File: src/rtl/fifo_tx_pkg.sv
// -----------------------------------------------------------------------------
// fifo_tx_pkg
// Shared definitions for the SpaceWire transmit packet FIFO.
//   EOP_CODE / EEP_CODE : N-Char end-of-packet / error-end-of-packet tokens
//   is_eop_eep()        : true when a 9-bit token is either end marker
//   clog2()             : ceiling log2 for elaboration-time sizing
// -----------------------------------------------------------------------------
package fifo_tx_pkg;

    localparam logic [8:0] EOP_CODE = 9'h100;
    localparam logic [8:0] EEP_CODE = 9'h101;

    // An end marker is a control token whose payload bits [7:1] are all zero.
    function automatic logic is_eop_eep(input logic [8:0] token);
        return (token == EOP_CODE) || (token == EEP_CODE);
    endfunction

    function automatic int clog2(input int value);
        int result;
        result = 0;
        while ((1 << result) < value) begin
            result = result + 1;
        end
        return result;
    endfunction

endpackage

File: src/rtl/fifo_tx_ram.sv
// -----------------------------------------------------------------------------
// fifo_tx_ram
// DEPTH x DWIDTH register array, one synchronous write port and one
// combinational read port. Contents are deliberately not reset.
// Ports:
//   clock  : write clock
//   we     : write enable
//   waddr  : write address
//   wdata  : write data
//   raddr  : read address
//   rdata  : read data (combinational from raddr)
// -----------------------------------------------------------------------------
module fifo_tx_ram #(
    parameter int DWIDTH = 9,
    parameter int AWIDTH = 6
) (
    input  logic              clock,
    input  logic              we,
    input  logic [AWIDTH-1:0] waddr,
    input  logic [DWIDTH-1:0] wdata,
    input  logic [AWIDTH-1:0] raddr,
    output logic [DWIDTH-1:0] rdata
);

    localparam int DEPTH = 2 ** AWIDTH;

    logic [DWIDTH-1:0] mem_r [DEPTH];

    // Storage write port.
    always_ff @(posedge clock) begin
        if (we) begin
            mem_r[waddr] <= wdata;
        end
    end

    assign rdata = mem_r[raddr];

endmodule

File: src/rtl/fifo_tx_pkt.sv
// -----------------------------------------------------------------------------
// fifo_tx_pkt
// Transmit FIFO for SpaceWire N-Char tokens between the host write side and
// the TX encoder read side. Holds up to 2**AWIDTH tokens, tracks how many
// complete packets (EOP/EEP markers) are buffered, and offers edge or level
// handshakes on both strobes.
// Ports:
//   clock, reset      : clock; asynchronous active-low reset
//   flush             : synchronous clear of contents (wins over wr/rd)
//   wr_en, data_in    : write strobe and token
//   rd_en             : read acknowledge from the encoder
//   data_out          : registered head token
//   write_tx          : data_out valid / request to encoder
//   f_full, f_empty   : exact occupancy flags
//   almost_full/empty : threshold flags (>= AF_LEVEL, <= AE_LEVEL)
//   counter           : occupancy 0..DEPTH
//   pkt_count         : number of end markers held
// -----------------------------------------------------------------------------
module fifo_tx_pkt
    import fifo_tx_pkg::*;
#(
    parameter int DWIDTH    = 9,
    parameter int AWIDTH    = 6,
    parameter bit EDGE_MODE = 1'b1,
    parameter int AF_LEVEL  = 2 ** AWIDTH - 4,
    parameter int AE_LEVEL  = 4
) (
    input  logic              clock,
    input  logic              reset,
    input  logic              flush,
    input  logic              wr_en,
    input  logic [DWIDTH-1:0] data_in,
    input  logic              rd_en,
    output logic [DWIDTH-1:0] data_out,
    output logic              write_tx,
    output logic              f_full,
    output logic              f_empty,
    output logic              almost_full,
    output logic              almost_empty,
    output logic [AWIDTH:0]   counter,
    output logic [AWIDTH:0]   pkt_count
);

    localparam int              DEPTH   = 2 ** AWIDTH;
    localparam logic [AWIDTH:0] DEPTH_C = (AWIDTH + 1)'(DEPTH);
    localparam logic [AWIDTH:0] AF_C    = (AWIDTH + 1)'(AF_LEVEL);
    localparam logic [AWIDTH:0] AE_C    = (AWIDTH + 1)'(AE_LEVEL);
    localparam logic [AWIDTH:0] CNT_ONE = (AWIDTH + 1)'(1);
    localparam logic [AWIDTH-1:0] PTR_ONE = AWIDTH'(1);

    // Registered state
    logic [AWIDTH-1:0] wr_ptr_r, rd_ptr_r;
    logic [AWIDTH:0]   counter_r, pkt_count_r;
    logic              wr_block_r, rd_block_r;
    logic              f_full_r, f_empty_r, almost_full_r, almost_empty_r;
    logic              write_tx_r;
    logic [DWIDTH-1:0] data_out_r;

    // Next-state and decode
    logic              wa_raw_s, ra_raw_s, wa_s, ra_s;
    logic              wr_block_next_s, rd_block_next_s;
    logic [AWIDTH-1:0] wr_ptr_next_s, rd_ptr_next_s;
    logic [AWIDTH:0]   counter_next_s, pkt_count_next_s;
    logic              f_empty_next_s, write_tx_next_s, bypass_s;
    logic              pkt_inc_s, pkt_dec_s;
    logic [DWIDTH-1:0] data_out_next_s, ram_rdata_s;
    logic [8:0]        wr_tok_s, head_tok_s;

    // Packet markers live in the low 9 bits; narrower tokens carry none.
    generate
        if (DWIDTH >= 9) begin : g_tok
            assign wr_tok_s   = data_in[8:0];
            assign head_tok_s = data_out_r[8:0];
        end else begin : g_no_tok
            assign wr_tok_s   = 9'd0;
            assign head_tok_s = 9'd0;
        end
    endgenerate

    fifo_tx_ram #(
        .DWIDTH (DWIDTH),
        .AWIDTH (AWIDTH)
    ) u_ram (
        .clock (clock),
        .we    (wa_s),
        .waddr (wr_ptr_r),
        .wdata (data_in),
        .raddr (rd_ptr_next_s),
        .rdata (ram_rdata_s)
    );

    // Handshake, pointer, occupancy and head-token next-state logic.
    always_comb begin
        wa_raw_s = wr_en & ~f_full_r   & (~EDGE_MODE | ~wr_block_r);
        ra_raw_s = rd_en & write_tx_r  & (~EDGE_MODE | ~rd_block_r);
        // Flush swallows any strobe it coincides with; the strobe still
        // counts as consumed for the block flags.
        wa_s     = wa_raw_s & ~flush;
        ra_s     = ra_raw_s & ~flush;

        if (wa_raw_s) begin
            wr_block_next_s = 1'b1;
        end else if (!wr_en) begin
            wr_block_next_s = 1'b0;
        end else begin
            wr_block_next_s = wr_block_r;
        end

        if (ra_raw_s) begin
            rd_block_next_s = 1'b1;
        end else if (!rd_en) begin
            rd_block_next_s = 1'b0;
        end else begin
            rd_block_next_s = rd_block_r;
        end

        pkt_inc_s = wa_s & is_eop_eep(wr_tok_s);
        pkt_dec_s = ra_s & is_eop_eep(head_tok_s);

        if (flush) begin
            wr_ptr_next_s    = {AWIDTH{1'b0}};
            rd_ptr_next_s    = {AWIDTH{1'b0}};
            counter_next_s   = {(AWIDTH + 1){1'b0}};
            pkt_count_next_s = {(AWIDTH + 1){1'b0}};
        end else begin
            wr_ptr_next_s = wa_s ? (wr_ptr_r + PTR_ONE) : wr_ptr_r;
            rd_ptr_next_s = ra_s ? (rd_ptr_r + PTR_ONE) : rd_ptr_r;
            case ({wa_s, ra_s})
                2'b10:   counter_next_s = counter_r + CNT_ONE;
                2'b01:   counter_next_s = counter_r - CNT_ONE;
                default: counter_next_s = counter_r;
            endcase
            case ({pkt_inc_s, pkt_dec_s})
                2'b10:   pkt_count_next_s = pkt_count_r + CNT_ONE;
                2'b01:   pkt_count_next_s = pkt_count_r - CNT_ONE;
                default: pkt_count_next_s = pkt_count_r;
            endcase
        end

        f_empty_next_s  = (counter_next_s == {(AWIDTH + 1){1'b0}});
        write_tx_next_s = ~f_empty_next_s & ~(EDGE_MODE & rd_block_next_s);

        // The token being written lands exactly where the next head is read
        // from (empty FIFO, or a single entry being read out this cycle);
        // the array still holds stale data there, so forward data_in.
        bypass_s = wa_s & (wr_ptr_r == rd_ptr_next_s);

        if (f_empty_next_s) begin
            data_out_next_s = data_out_r;
        end else if (bypass_s) begin
            data_out_next_s = data_in;
        end else begin
            data_out_next_s = ram_rdata_s;
        end
    end

    // State registers; flags are taken from the next-state counter so they
    // change in the same cycle as counter itself.
    always_ff @(posedge clock or negedge reset) begin
        if (!reset) begin
            wr_ptr_r       <= {AWIDTH{1'b0}};
            rd_ptr_r       <= {AWIDTH{1'b0}};
            counter_r      <= {(AWIDTH + 1){1'b0}};
            pkt_count_r    <= {(AWIDTH + 1){1'b0}};
            wr_block_r     <= 1'b0;
            rd_block_r     <= 1'b0;
            f_full_r       <= 1'b0;
            f_empty_r      <= 1'b1;
            almost_full_r  <= 1'b0;
            almost_empty_r <= 1'b1;
            write_tx_r     <= 1'b0;
            data_out_r     <= {DWIDTH{1'b0}};
        end else begin
            wr_ptr_r       <= wr_ptr_next_s;
            rd_ptr_r       <= rd_ptr_next_s;
            counter_r      <= counter_next_s;
            pkt_count_r    <= pkt_count_next_s;
            wr_block_r     <= wr_block_next_s;
            rd_block_r     <= rd_block_next_s;
            f_full_r       <= (counter_next_s == DEPTH_C);
            f_empty_r      <= f_empty_next_s;
            almost_full_r  <= (counter_next_s >= AF_C);
            almost_empty_r <= (counter_next_s <= AE_C);
            write_tx_r     <= write_tx_next_s;
            data_out_r     <= data_out_next_s;
        end
    end

    assign data_out     = data_out_r;
    assign write_tx     = write_tx_r;
    assign f_full       = f_full_r;
    assign f_empty      = f_empty_r;
    assign almost_full  = almost_full_r;
    assign almost_empty = almost_empty_r;
    assign counter      = counter_r;
    assign pkt_count    = pkt_count_r;

endmodule

File: config.mk
export PLATFORM = asap7
export DESIGN_NAME = fifo_tx_pkt
export DESIGN_NICKNAME = d
export VERILOG_FILES = /design/src/rtl/fifo_tx_pkg.sv /design/src/rtl/fifo_tx_ram.sv /design/src/rtl/fifo_tx_pkt.sv
export SDC_FILE = /design/constraint.sdc
export NUM_CORES = 1
export LEC_CHECK = 0
export ABC_CLOCK_PERIOD_IN_PS = 970
export BUFFER_PORTS_ARGS = -buffer_cell BUFx2_ASAP7_75t_R
export CORE_MARGIN = 0.75
export CORE_UTILIZATION = 40
export CORNER = WC
export DETAILED_ROUTE_END_ITERATION = 8
export GPL_ROUTABILITY_DRIVEN = 0
export GPL_TIMING_DRIVEN = 0
export PLACE_DENSITY = 0.64
export SLEW_MARGIN = 10
export SYNTH_ARGS = -nofsm -noshare
export SYNTH_HDL_FRONTEND = slang
export SYNTH_HIERARCHICAL = 1
export SYNTH_MINIMUM_KEEP_SIZE = 0
export SYNTH_SLANG_ARGS = --single-unit
File: constraint.sdc
# times in ps, capacitances in fF
create_clock -name clock -period 970 [get_ports clock]
set_input_delay 48.5 -clock clock [delete_from_list [all_inputs] [get_ports clock]]
set_output_delay 48.5 -clock clock [all_outputs]
set_load 1 [all_outputs]
==> key figures, run 1 <==
Routing
  • # DRC: 0
  • WL M2: 5.24 mm
  • Pre-antenna DRT Iters: 4
  • Post-route antenna net violation count: 0
  • Highest Signal Layer: M7
  • DR WL/cell: 3.94 um
  • WL final: 15.4 mm
  • Vias per cell: 8.95
  • Routed M4 length: 2.57 mm
  • WL M3: 7.00 mm
  • Vias: 34900
  • Detailed Route Iter0 Violations: 1022

Yosys
  • Register area share after synthesis: 42.4%
  • XOR/XNOR Fraction of Synth Area: 0.485%
  • Main flop type after synthesis: DFFHQNx1
  • Mapped Area: 433 um^2
  • Synth Instances: 3439
  • Synthesized-area fraction occupied by adder cells: 0.188%
  • Compound-Gate Fraction of Synth Area: 24.0%
  • Area leader, netlist: DFFHQNx1
  • YS warnings: 33
  • Simple-gate portion of the synthesized area: 23.9%
  • FFs w/ async S/R, synth: 6.80%
  • Syn avg cell area: 0.126 um^2
  • Post-synth top area share: 38.8%
  • Largest cells by area after synthesis: DFFHQNx1, AO21x1, NAND2x1
  • Synth Register Bits: 618
  • Main combinational cell family by area after synthesis: compound AO/OA/AOI/OAI gates
  • Netlist cell types: 50

Pwr
  • Switching Share: 28.9%
  • Switching power: 395 uW
  • VDD IR max: 0.00211 V
  • Pwr Density: 2950 nW/um^2
  • Comb pwr share: 20.2%
  • Clock share of power: 33.7%
  • Pwr Total: 1360 uW
  • Reg power frac: 46.1%
  • Power Internal: 964 uW
  • Leak: 6.19 uW

Critical path
  • Crit Path Category: reg2reg
  • Path depth of the worst reg2reg path: 13
  • Critical-path top delay cell: OR5x1
  • RR Startpoint: rd_block_r
  • CP max FO: 10
  • CP max stage delay: 109 ps
  • Most numerous cell on the critical path: BUFx2
  • Flop2flop setup slack: 69 ps
  • Data required, critical path: 1090 ps
  • Critical Path, Cell by Cell: NAND2x2 -> OR5x1 -> XNOR2x1 -> NOR2x1 -> BUFx2 -> INVx1 -> BUFx2 -> BUFx2 -> OR4x1 -> AO33x2 -> AO21x1 -> OA21x2 -> OA33x2
  • Crit path capture type: flip-flop
  • Worst Path Arrival: 1021 ps
  • R2r endpoint: data_out[4]
  • Crit start category: flip-flop

Final layout
  • Commonest non-fill, non-tap cells in the layout: DFFHQNx1, AO21x1, NAND2x1, INVx1, BUFx2
  • Layout cell share with drive strength beyond 1: 28.3%
  • Nets: 3589
  • N_diodes: 0
  • Commonest non-fill, non-tap cell in the layout: DFFHQNx1
  • Area Growth Syn to Fin: 6.91%
  • Fill cell count: 5489
  • Final Core Density: 43.1%

Place
  • HPWL Detailed: 10.6 mm
  • IO buf count: 41
  • Dpl ws: 103 ps

Timing
  • PnR worst setup slack: 68.5 ps
  • Worst slew margin: 38.7%
  • Fmax achieved: 1.11 GHz
  • Fin Clk Skew: 13.8 ps
  • Max-slew violations: 0
  • RSZ-0062 raised after global routing: false
  • Final setup fails: 0
  • Worst-margin pin slew: 196 ps
  • Final period util: 92.9%
  • Setup_tns: 0 ps
  • Min Tclk post-route: 901 ps
  • Number of failing hold endpoints at the final stage: 0

Floorplan
  • Ports: 42
  • Die area: 1180 um^2
  • Row cnt: 121
  • Core box area: 1070 um^2
  • Die H: 34.4 um
  • Initial Util: 40.3%
  • Die span in x: 34.4 um

CTS
  • Clk Latency, worst-skew pair: 138 ps
  • Num CTS Buffers: 36
  • Clk sink count: 618
  • Max Root-Sink Buffers: 3
  • Root Driver: BUFx8
  • Reg clk slew, reported paths: 24 ps
  • H-tree Lvls: 2
  • Quantity of gates resized following cts: 0
  • CTS tree: built

Hold path
  • Hold path endpoint: data_out[0]
  • HP Class: in2reg
  • Hold_sp: data_in[0]
  • Hold Path Cell Cnt: 5

Global routing
  • Maximum number of pins on one net before global-route repair: 25
  • Grt ovf: 0
  • Vias in the first global route: 27800
  • Gr usage total: 14.9%
  • First-pass GRT wire length: 20.3 mm

Status
  • Status: finished, final reports clean

Run
  • Max cap viols: 0
-- cells by family (layout without fill, tap and decap cells) --
| family | count (synthesis) | after routing |
|---|---|---|
| AOI/OAI and AO/OA | 1017 | 1017 |
| xor gates and xnor gates | 13 | 13 |
| adders and majority gates | 4 | 4 |
| buffers and inverters | 636 | 753 |
| DFF | 618 | 618 |
| other | 1 | 42 |
| and+or+nand+nor | 1150 | 1150 |
-- registers in the layout (all words and copies together) (netlist names) --
name and flops:
write_tx 1, counter 7, rd_ptr_r 6, almost_full 1, wr_ptr_r 6, pkt_count 7
f_empty 1, f_full 1, data_out 9, wr_block_r 1, u_ram/mem_r 576, almost_empty 1
rd_block_r 1
-- metal layers --
metal	global-route usage, %	up-vias
M6	0.350	2
M4	7.14	367
M7	0.0514	-
M3	29.0	3413
M1	-	11800
M2	33.5	19300
M5	2.97	34
-- power by group through the flow --
stage / registers, uW / logic [uW] / clock network, uW
5_1_grt: 630 / 275 / 473
3_3_place_gp: 649 / 264 / 0
3_5_place_dp: 649 / 264 / 0
6_report: 629 / 275 / 460
4_1_cts: 630 / 265 / 457
2_1_floorplan: 648 / 185 / 0
-- how the worst max path moves through the flow --
stage	from	end	slack (ps)	cells past startpoint
after CTS	rd_block_r	data_out[4]	92	13
after global placement	rd_block_r	data_out[4]	103	12
after detailed placement	rd_block_r	data_out[4]	103	13
after floorplan	rd_block_r	data_out[2]	243	13
after global routing	rd_block_r	data_out[4]	71	13
final	rd_block_r	data_out[4]	69	13
-- timing repair --
item | CTS | global route
hold endpoints to repair | 41 | 0
hold buffers | 10 | 0
setup endpoints to repair | 0 | 0
setup buffers | 0 | 0
-- worst max-delay path: cells and delay by family (launching register included) --
kind	cells	cell delay, ps
AOI/OAI and AO/OA	4	212
buffers and inverters	4	247
xor gates and xnor gates	1	55
and+or+nand+nor	4	255
DFF	1	107
-- metrics by stage --
| step | instance area [um^2] | std cells | hold WS [ps] |
|---|---|---|---|
| detailed placement | 447 | 3826 | 72.3 |
| finish | 463 | 3900 | 7.72 |
| floorplan | 435 | 3480 | 5.66 |
| global placement | 447 | 3824 | 81.0 |
| CTS | 463 | 3900 | 2.58 |
| global route | 463 | 3900 | 1.95 |
-- synthesized netlist by cell type (4+ instances only) --
cell type,count
DFFHQNx1,576
AO21x1,489
NAND2x1,463
INVx1,321
NOR2x1,303
OA211x2,272
BUFx2,252
OA21x2,186
AND3x1,162
AND2x2,65
DFFASRHQNx1,42
OR3x1,40
OR5x1,38
OR4x1,35
BUFx3,33
AO33x2,15
BUFx6f,14
AND4x1,13
XNOR2x2,11
OA33x2,10
OAI21x1,10
OR2x2,10
BUFx4f,9
AND5x1,8
AOI21x1,7
AOI211x1,6
AO32x1,5
AO31x2,4
FAx1,4
INVx3,4
-- final cells by class --
| type | count | area, um^2 | area share, % |
|---|---|---|---|
| multi-input cells | 2184 | 210 | 45.4 |
| clock buffers | 54 | 14.1 | 3.04 |
| plain buffers | 309 | 24.6 | 5.31 |
| inverters | 327 | 14.5 | 3.13 |
| tie cells | 42 | 1.84 | 0.397 |
| repair buffers | 53 | 4.07 | 0.878 |
| clock inverters | 10 | 1.14 | 0.246 |
| flip-flops and latches | 618 | 184 | 39.7 |
| well taps | 303 | 8.84 | 1.91 |
No activity file was read; power rests on OpenSTA's default activity.
==> inputs of run 2 (changes only) <==
--- a/config.mk
+++ b/config.mk
@@ -14,9 +14,8 @@
 export GPL_ROUTABILITY_DRIVEN = 0
 export GPL_TIMING_DRIVEN = 0
 export PLACE_DENSITY = 0.64
+export SKIP_LAST_GASP = 1
 export SLEW_MARGIN = 10
 export SYNTH_ARGS = -nofsm -noshare
 export SYNTH_HDL_FRONTEND = slang
-export SYNTH_HIERARCHICAL = 1
-export SYNTH_MINIMUM_KEEP_SIZE = 0
 export SYNTH_SLANG_ARGS = --single-unit
==> run 2 against run 1 <==
  * First-iteration DRC count shrank 13%
  * Sequential cell count is the same
  * Sequential power grew 1%
  * Critical endpoint is now data_out[1]
  * Worst setup slack gained 74 ps
  * Synthesized cell count shrank 4.3%
  * Largest power group unchanged
  * Register-to-register slack gained 74 ps
  * Worst hold slack lost 0.94 ps
  * Clock-buffer cell count shrank 2
==> key figures, run 2 <==
Status
  • Status: finished, final reports clean

Pwr
  • VDD IR max: 0.00163 V (-22%)
  • Pwr Density: 2910 nW/um^2 (-1.2%)
  • Leak: 6.28 uW (+1.3%)

Floorplan
  • Die H: 34.6 um (+0.47%)
  • Ports: 42 (unchanged)
  • Die span in x: 34.6 um (+0.47%)
  • Die area: 1200 um^2 (+0.94%)
  • Core box area: 1090 um^2 (+1.3%)
  • Row cnt: 122 (+0.83%)
  • Initial Util: 40.2% (-0.13 points)

Place
  • HPWL Detailed: 9.86 mm (-7.2%)
  • IO buf count: 40 (-2.4%)
  • Dpl ws: 161 ps (+58.1 ps)

Critical path
  • Buf/Inv on CP: 2 (-2)
  • Crit Path Category: reg2reg
  • Data required, critical path: 1067 ps (-22 ps)
  • Most numerous cell on the critical path: AO21x1
  • Crit path capture type: flip-flop
  • CP max FO: 10 (unchanged)
  • Worst Path Arrival: 925 ps (-96 ps)
  • Crit start category: flip-flop
  • CP delay by family, top: simple AND/OR/NAND/NOR gates
  • Critical Path, Cell by Cell: NAND3x1 -> AND4x1 -> BUFx3 -> FAx1 -> OR3x1 -> AOI211x1 -> AO21x1 -> XNOR2x2 -> AO21x1 -> NAND3x2 -> BUFx4f -> OAI21x1 -> OAI22x1
  • CP max stage delay: 113 ps (+5 ps)
  • Critical-path top delay cell: DFFASRHQNx1

Yosys
  • YS warnings: 1 (-97%)
  • FFs w/ async S/R, synth: 6.80% (unchanged)
  • Mapped Area: 438 um^2 (+0.99%)
  • Netlist cell types: 50 (unchanged)
  • Synth Instances: 3292 (-4.3%)
  • Leading post-synthesis cells by instance count: DFFHQNx1, NOR2x1, AO21x1
  • Register area share after synthesis: 42.0% (-0.41 points)
  • Area leader, netlist: DFFHQNx1
  • Synth Register Bits: 618 (unchanged)
  • Post-synth top area share: 38.4% (-0.38 points)
  • Most common cell in the netlist: DFFHQNx1
  • Main flop type after synthesis: DFFHQNx1
  • Largest cells by area after synthesis: DFFHQNx1, NOR2x1, AO21x1
  • Syn avg cell area: 0.133 um^2 (+5.5%)

Routing
  • Detailed Route Iter0 Violations: 892 (-13%)
  • WL M3: 6.39 mm (-8.8%)
  • WL M2: 5.23 mm (-0.15%)
  • Routed M4 length: 1.93 mm (-25%)
  • Vias per cell: 9.13 (+2.0%)
  • # DRC: 0 (unchanged)
  • Post-route antenna net violation count: 0 (unchanged)
  • Pre-antenna DRT Iters: 6 (+2)
  • DR WL/cell: 3.73 um (-5.3%)
  • Vias: 34300 (-1.6%)
  • WL final: 14.0 mm (-8.7%)

Final layout
  • Fill cell count: 5353 (-2.5%)
  • Commonest non-fill, non-tap cell in the layout: DFFHQNx1
  • Area Growth Syn to Fin: 6.87% (about the same)
  • Layout cell share with drive strength beyond 1: 32.5% (+4.2 points)
  • Commonest non-fill, non-tap cells in the layout: DFFHQNx1, NOR2x1, AO21x1, BUFx2, OA21x2
  • Nets: 3446 (-4.0%)
  • N_diodes: 0 (unchanged)
  • Largest register FFs: 576 (unchanged)
  • Largest Register: u_ram.mem_r

Run
  • Max cap viols: 0 (unchanged)

CTS
  • Buffer count from post-CTS setup fixing: 0 (unchanged)
  • Clk sink count: 618 (unchanged)
  • H-tree Lvls: 2 (unchanged)
  • Root Driver: BUFx8
  • Clk Latency, worst-skew pair: 138 ps (about the same)
  • Num CTS Buffers: 35 (-2.8%)
  • CTS tree: built
  • Reg clk slew, reported paths: 25 ps (about the same)
  • Max Root-Sink Buffers: 3 (unchanged)

Timing
  • RSZ-0062 raised after global routing: false
  • Setup_tns: 0 ps (unchanged)
  • Number of failing hold endpoints at the final stage: 0 (unchanged)
  • Fin Clk Skew: 13.1 ps (-0.706 ps)
  • Worst slew margin: 35.9% (-2.9 points)
  • Worst-margin pin slew: 205 ps (+9.17 ps)
  • Max-slew violations: 0 (unchanged)
  • Fmax achieved: 1.21 GHz (+8.9%)
  • Final setup fails: 0 (unchanged)
  • PnR worst setup slack: 142 ps (+73.7 ps)
  • Min Tclk post-route: 828 ps (-73.7 ps)
  • Final period util: 85.3% (-7.6 points)

Global routing
  • First-pass GRT wire length: 19.2 mm (-5.5%)
  • Maximum number of pins on one net before global-route repair: 26 (+4.0%)
  • Vias in the first global route: 28400 (+2.0%)
  • Gr usage total: 13.6% (-1.3 points)
  • Grt ovf: 0 (unchanged)

Hold path
  • HP Class: in2reg
## run 2: changes by cell type after synthesis, sizes merged, moves of 45 or more
| cell | before | now |
|---|---|---|
| OR2 | 10 | 90 |
| AND2 | 68 | 128 |
| OA211 | 272 | 84 |
| AO221 | 2 | 49 |
| AO21 | 489 | 540 |
| OR4 | 36 | 90 |
| NAND2 | 464 | 89 |
| INV | 327 | 58 |
| NOR2 | 304 | 552 |
| AO33 | 15 | 78 |
| AND4 | 13 | 58 |
## run 2: cell type report
cell class	count	area (um^2)	share of cell area, %
tie cells	42	1.84	0.393
multi-input cells	2266	225	48.1
inverters	58	2.64	0.564
plain buffers	349	26.3	5.62
clock buffers	52	13.5	2.88
well taps	306	8.92	1.91
clock inverters	10	1.31	0.281
flip-flops and latches	618	184	39.3
repair buffers	60	4.58	0.979
## run 2: where the power goes
part	total, uW	switching [uW]	internal [uW]
clock	445	214	230
combinational	281	148	129
sequential	636	18.6	615
## run 2: cell families (layout without fill, tap and decap cells)
kind of cell / Yosys count / count (layout) / share of synthesized area (%)
flip-flops: 618 / 618 / 42.0
XOR/XNOR: 25 / 25 / 0.920
buffers and inverters: 407 / 529 / 6.61
AND/OR/NAND/NOR: 1190 / 1190 / 24.6
other: 1 / 42 / 0.0100
AO/OA/AOI/OAI: 1048 / 1048 / 25.8
adder cells (fa/ha/maj): 3 / 3 / 0.123
## run 2: per-stage QoR
step	instance area, um^2	total power, uW	std cells	utilization [%]	hold slack (ps)
2_1_floorplan	439	860	3333	-	5.66
6_report	468	1360	3761	43.0	6.78
3_5_place_dp	452	927	3681	41.5	72.3
3_3_place_gp	451	926	3679	41.4	84.8
5_1_grt	468	1380	3761	43.0	0.0495
4_1_cts	468	1350	3760	42.9	0.320
## run 2: what timing repair did
item | CTS | global route
gates resized for setup | 0 | 0
hold endpoints to repair | 103 | 1
hold buffers | 17 | 1
## run 2: worst min-delay path: cells and delay by family
kind / cells / cell delay, ps
buffers and inverters: 2 / 75
AO/OA/AOI/OAI: 1 / 41
## run 2: path summary, 6_finish.rpt
kind / slack [ps] / start / end / cells after the start
setup reg to reg: 142 / f_full / data_out[1] / 13
setup / recovery: 142 / f_full / data_out[1] / 13
min in group asynchronous: 8 / reset / rd_ptr_r[2] / 5
hold / removal: 7 / data_in[4] / u_ram.mem_r[19][4] / 3
hold reg to reg: 90 / data_out[8] / data_out[8] / 1
max in group asynchronous: 870 / reset / f_empty / 5
## run 2: per-layer routing
layer,vias up,track usage (%)
M7,-,0
M6,2,0.289
M5,19,2.94
M4,341,4.82
M3,2960,26.0
M2,19100,32.7
M1,11900,-
==> inputs of run 3 (changes only) <==
--- a/config.mk
+++ b/config.mk
@@ -10,6 +10,7 @@
 export CORE_MARGIN = 0.75
 export CORE_UTILIZATION = 40
 export CORNER = WC
+export CTS_BUF_LIST = BUFx4_ASAP7_75t_R
 export DETAILED_ROUTE_END_ITERATION = 8
 export GPL_ROUTABILITY_DRIVEN = 0
 export GPL_TIMING_DRIVEN = 0
==> run 3 against run 2 <==
  * Sequential cell count unchanged
  * Worst setup slack gained 3.0 ps
  * Register-to-register slack improved by 3 ps
  * Routed wire length grew 0.96%
  * Sequential share of layout area shrank 0.41 points
  * Clock skew up 0.50 ps
  * Final cell count is 3.9% higher
  * Combinational power about the same
  * First-iteration DRC count up 5.5%
  * Maximum frequency increased by 0.36%
  * Critical path depth is the same
  * Largest cell class unchanged
  * Largest power group unchanged
==> key figures, run 3 (same netlist as run 2, synthesis figures left out) <==
Routing
  • # DRC: 0 (unchanged)
  • Vias per cell: 8.91 (-2.4%)
  • Pre-antenna DRT Iters: 5 (-1)
  • Detailed Route Iter0 Violations: 941 (+5.5%)
  • DR WL/cell: 3.62 um (-2.9%)
  • WL final: 14.2 mm (+0.96%)
  • Vias: 34800 (+1.4%)
  • Post-route antenna net violation count: 0 (unchanged)

Place
  • Placed cell count: 3681 (unchanged)
  • HPWL Detailed: 9.86 mm (unchanged)
  • IO buf count: 40 (unchanged)

Final layout
  • Layout cell share with drive strength beyond 1: 35.3% (+2.8 points)
  • Largest Register: u_ram.mem_r
  • Area Growth Syn to Fin: 8.00%
  • Commonest non-fill, non-tap cells in the layout: DFFHQNx1, NOR2x1, AO21x1, BUFx2, OA21x2
  • Largest register FFs: 576 (unchanged)
  • N_diodes: 0 (unchanged)
  • Commonest non-fill, non-tap cell in the layout: DFFHQNx1
  • Nets: 3539 (+2.7%)
  • Fin cells: 3909 (+3.9%)

Pwr
  • VDD IR max: 0.00100 V (-39%)
  • Leak: 6.28 uW (+0.12%)
  • Pwr Density: 2920 nW/um^2 (+0.19%)

Timing
  • Fin Clk Skew: 13.6 ps (+0.498 ps)
  • Worst slew margin: 35.5% (-0.36 points)
  • Min Tclk post-route: 825 ps (-2.97 ps)
  • Fmax achieved: 1.21 GHz (+0.36%)
  • Final setup fails: 0 (unchanged)
  • Setup_tns: 0 ps (unchanged)
  • Max-slew violations: 0 (unchanged)
  • Worst-margin pin slew: 206 ps (+1.16 ps)
  • Number of failing hold endpoints at the final stage: 0 (unchanged)
  • Final period util: 85.0% (-0.31 points)
  • RSZ-0062 raised after global routing: false

CTS
  • Reg clk slew, reported paths: 26 ps (+2 ps)
  • Num CTS Buffers: 108 (+210%)
  • H-tree Lvls: 3 (+1)
  • Max Root-Sink Buffers: 3 (unchanged)
  • Clk sink count: 618 (unchanged)
  • Quantity of gates resized following cts: 0 (unchanged)
  • CTS tree: built
  • Root Driver: BUFx4
  • Clk Latency, worst-skew pair: 173 ps (+35 ps)

Floorplan
  • Core box area: 1090 um^2 (unchanged)
  • Die H: 34.6 um (unchanged)
  • Initial Util: 40.2% (unchanged)
  • Ports: 42 (unchanged)
  • Die area: 1200 um^2 (unchanged)
  • Row cnt: 122 (unchanged)
  • Die span in x: 34.6 um (unchanged)

Hold path
  • Hold Path Cell Cnt: 4 (+1)
  • HP Class: in2reg

Critical path
  • Setup crit start: f_full
  • Data required, critical path: 1110 ps (+43 ps)
  • R2r endpoint: data_out[1]
  • Path depth of the worst reg2reg path: 13 (unchanged)
  • Crit start category: flip-flop
  • Flop2flop setup slack: 145 ps (+3 ps)
  • Worst Path Arrival: 965 ps (+40 ps)
  • Crit path capture type: flip-flop
  • Worst Setup EP: data_out[1]
  • CP max FO: 10 (unchanged)
  • RR Startpoint: f_full
  • Crit Path Category: reg2reg

Global routing
  • Vias in the first global route: 29300 (+3.4%)
  • Gr usage total: 13.8% (+0.20 points)
  • Maximum number of pins on one net before global-route repair: 17 (-35%)
  • Grt ovf: 0 (unchanged)
  • First-pass GRT wire length: 19.5 mm (+1.4%)

Run
  • Max cap viols: 0 (unchanged)

Status
  • Status: finished, final reports clean
[run 3: changes by cell type in the layout (fill, tap and decap cells not counted), moves of 3 or more]
cell	change
BUFx4	+163
BUFx16f	-32
INVx2	+25
BUFx2	+16
BUFx10	-5
BUFx4f	-5
BUFx8	-5
INVx3	-3
[run 3: through the flow]
step	instance area, um^2	utilization [%]	total power, uW	hold slack, ps	worst slack [ps]
2_1_floorplan	439	-	860	5.66	232
3_3_place_gp	451	41.4	926	84.8	170
3_5_place_dp	452	41.5	927	72.3	161
4_1_cts	472	43.4	1370	0.00926	159
5_1_grt	473	43.4	1410	1.58	117
6_report	473	43.4	1380	18.7	145
[run 3: timing repair]
| action | in CTS | in global routing |
|---|---|---|
| setup buffers | 0 | 0 |
| hold endpoints to repair | 171 | 7 |
| endpoints found under the setup margin | 0 | 0 |
| hold buffers | 34 | 4 |
[run 3: metal layers]
metal | vias to the layer above | GRT usage [%] | wire [um]
M6 | 0 | 0.205 | 30
M3 | 3028 | 26.3 | 6430
M7 | - | 0 | 0
M1 | 12100 | - | -
M4 | 423 | 5.84 | 2120
M5 | 22 | 3.52 | 480
M2 | 19200 | 32.0 | 5100
[run 3: area by class of cell]
class                   instances  area, um^2
fillers                      5445         616
multi-input cells            2266         225
flip-flops and latches        618         184
plain buffers                 349        26.3
clock buffers                 163        16.6
well taps                     306        8.92
repair buffers                 80        6.04
inverters                      58        2.64
tie cells                      42        1.84
clock inverters                27        1.60
[run 3: worst min-delay path by stage]
stage,start,to,slack [ps]
6_report,data_in[0],u_ram.mem_r[27][0],19
3_5_place_dp,reset,almost_full,72
4_1_cts,wr_en,wr_block_r,0.009
5_1_grt,data_in[5],u_ram.mem_r[30][5],2
3_3_place_gp,wr_en,wr_block_r,85
2_1_floorplan,reset,almost_empty,6
[run 3: critical path, stage by stage (launching register included)]
cell and delay [ps]:
DFFASRHQNx1 113, NAND3x1 95, AND4x1 65, BUFx3 32
FAx1 46, OR3x1 60, AOI211x1 28, AO21x1 36
XNOR2x2 57, AO21x1 52, NAND3x2 76, BUFx4f 69
OAI21x1 27, OAI22x1 25
[run 3: power breakdown]
group          internal [uW]  total [uW]  switching [uW]
clock                    238         462             223
combinational            130         282             148
sequential               614         635            18.8
total                    983        1380             390
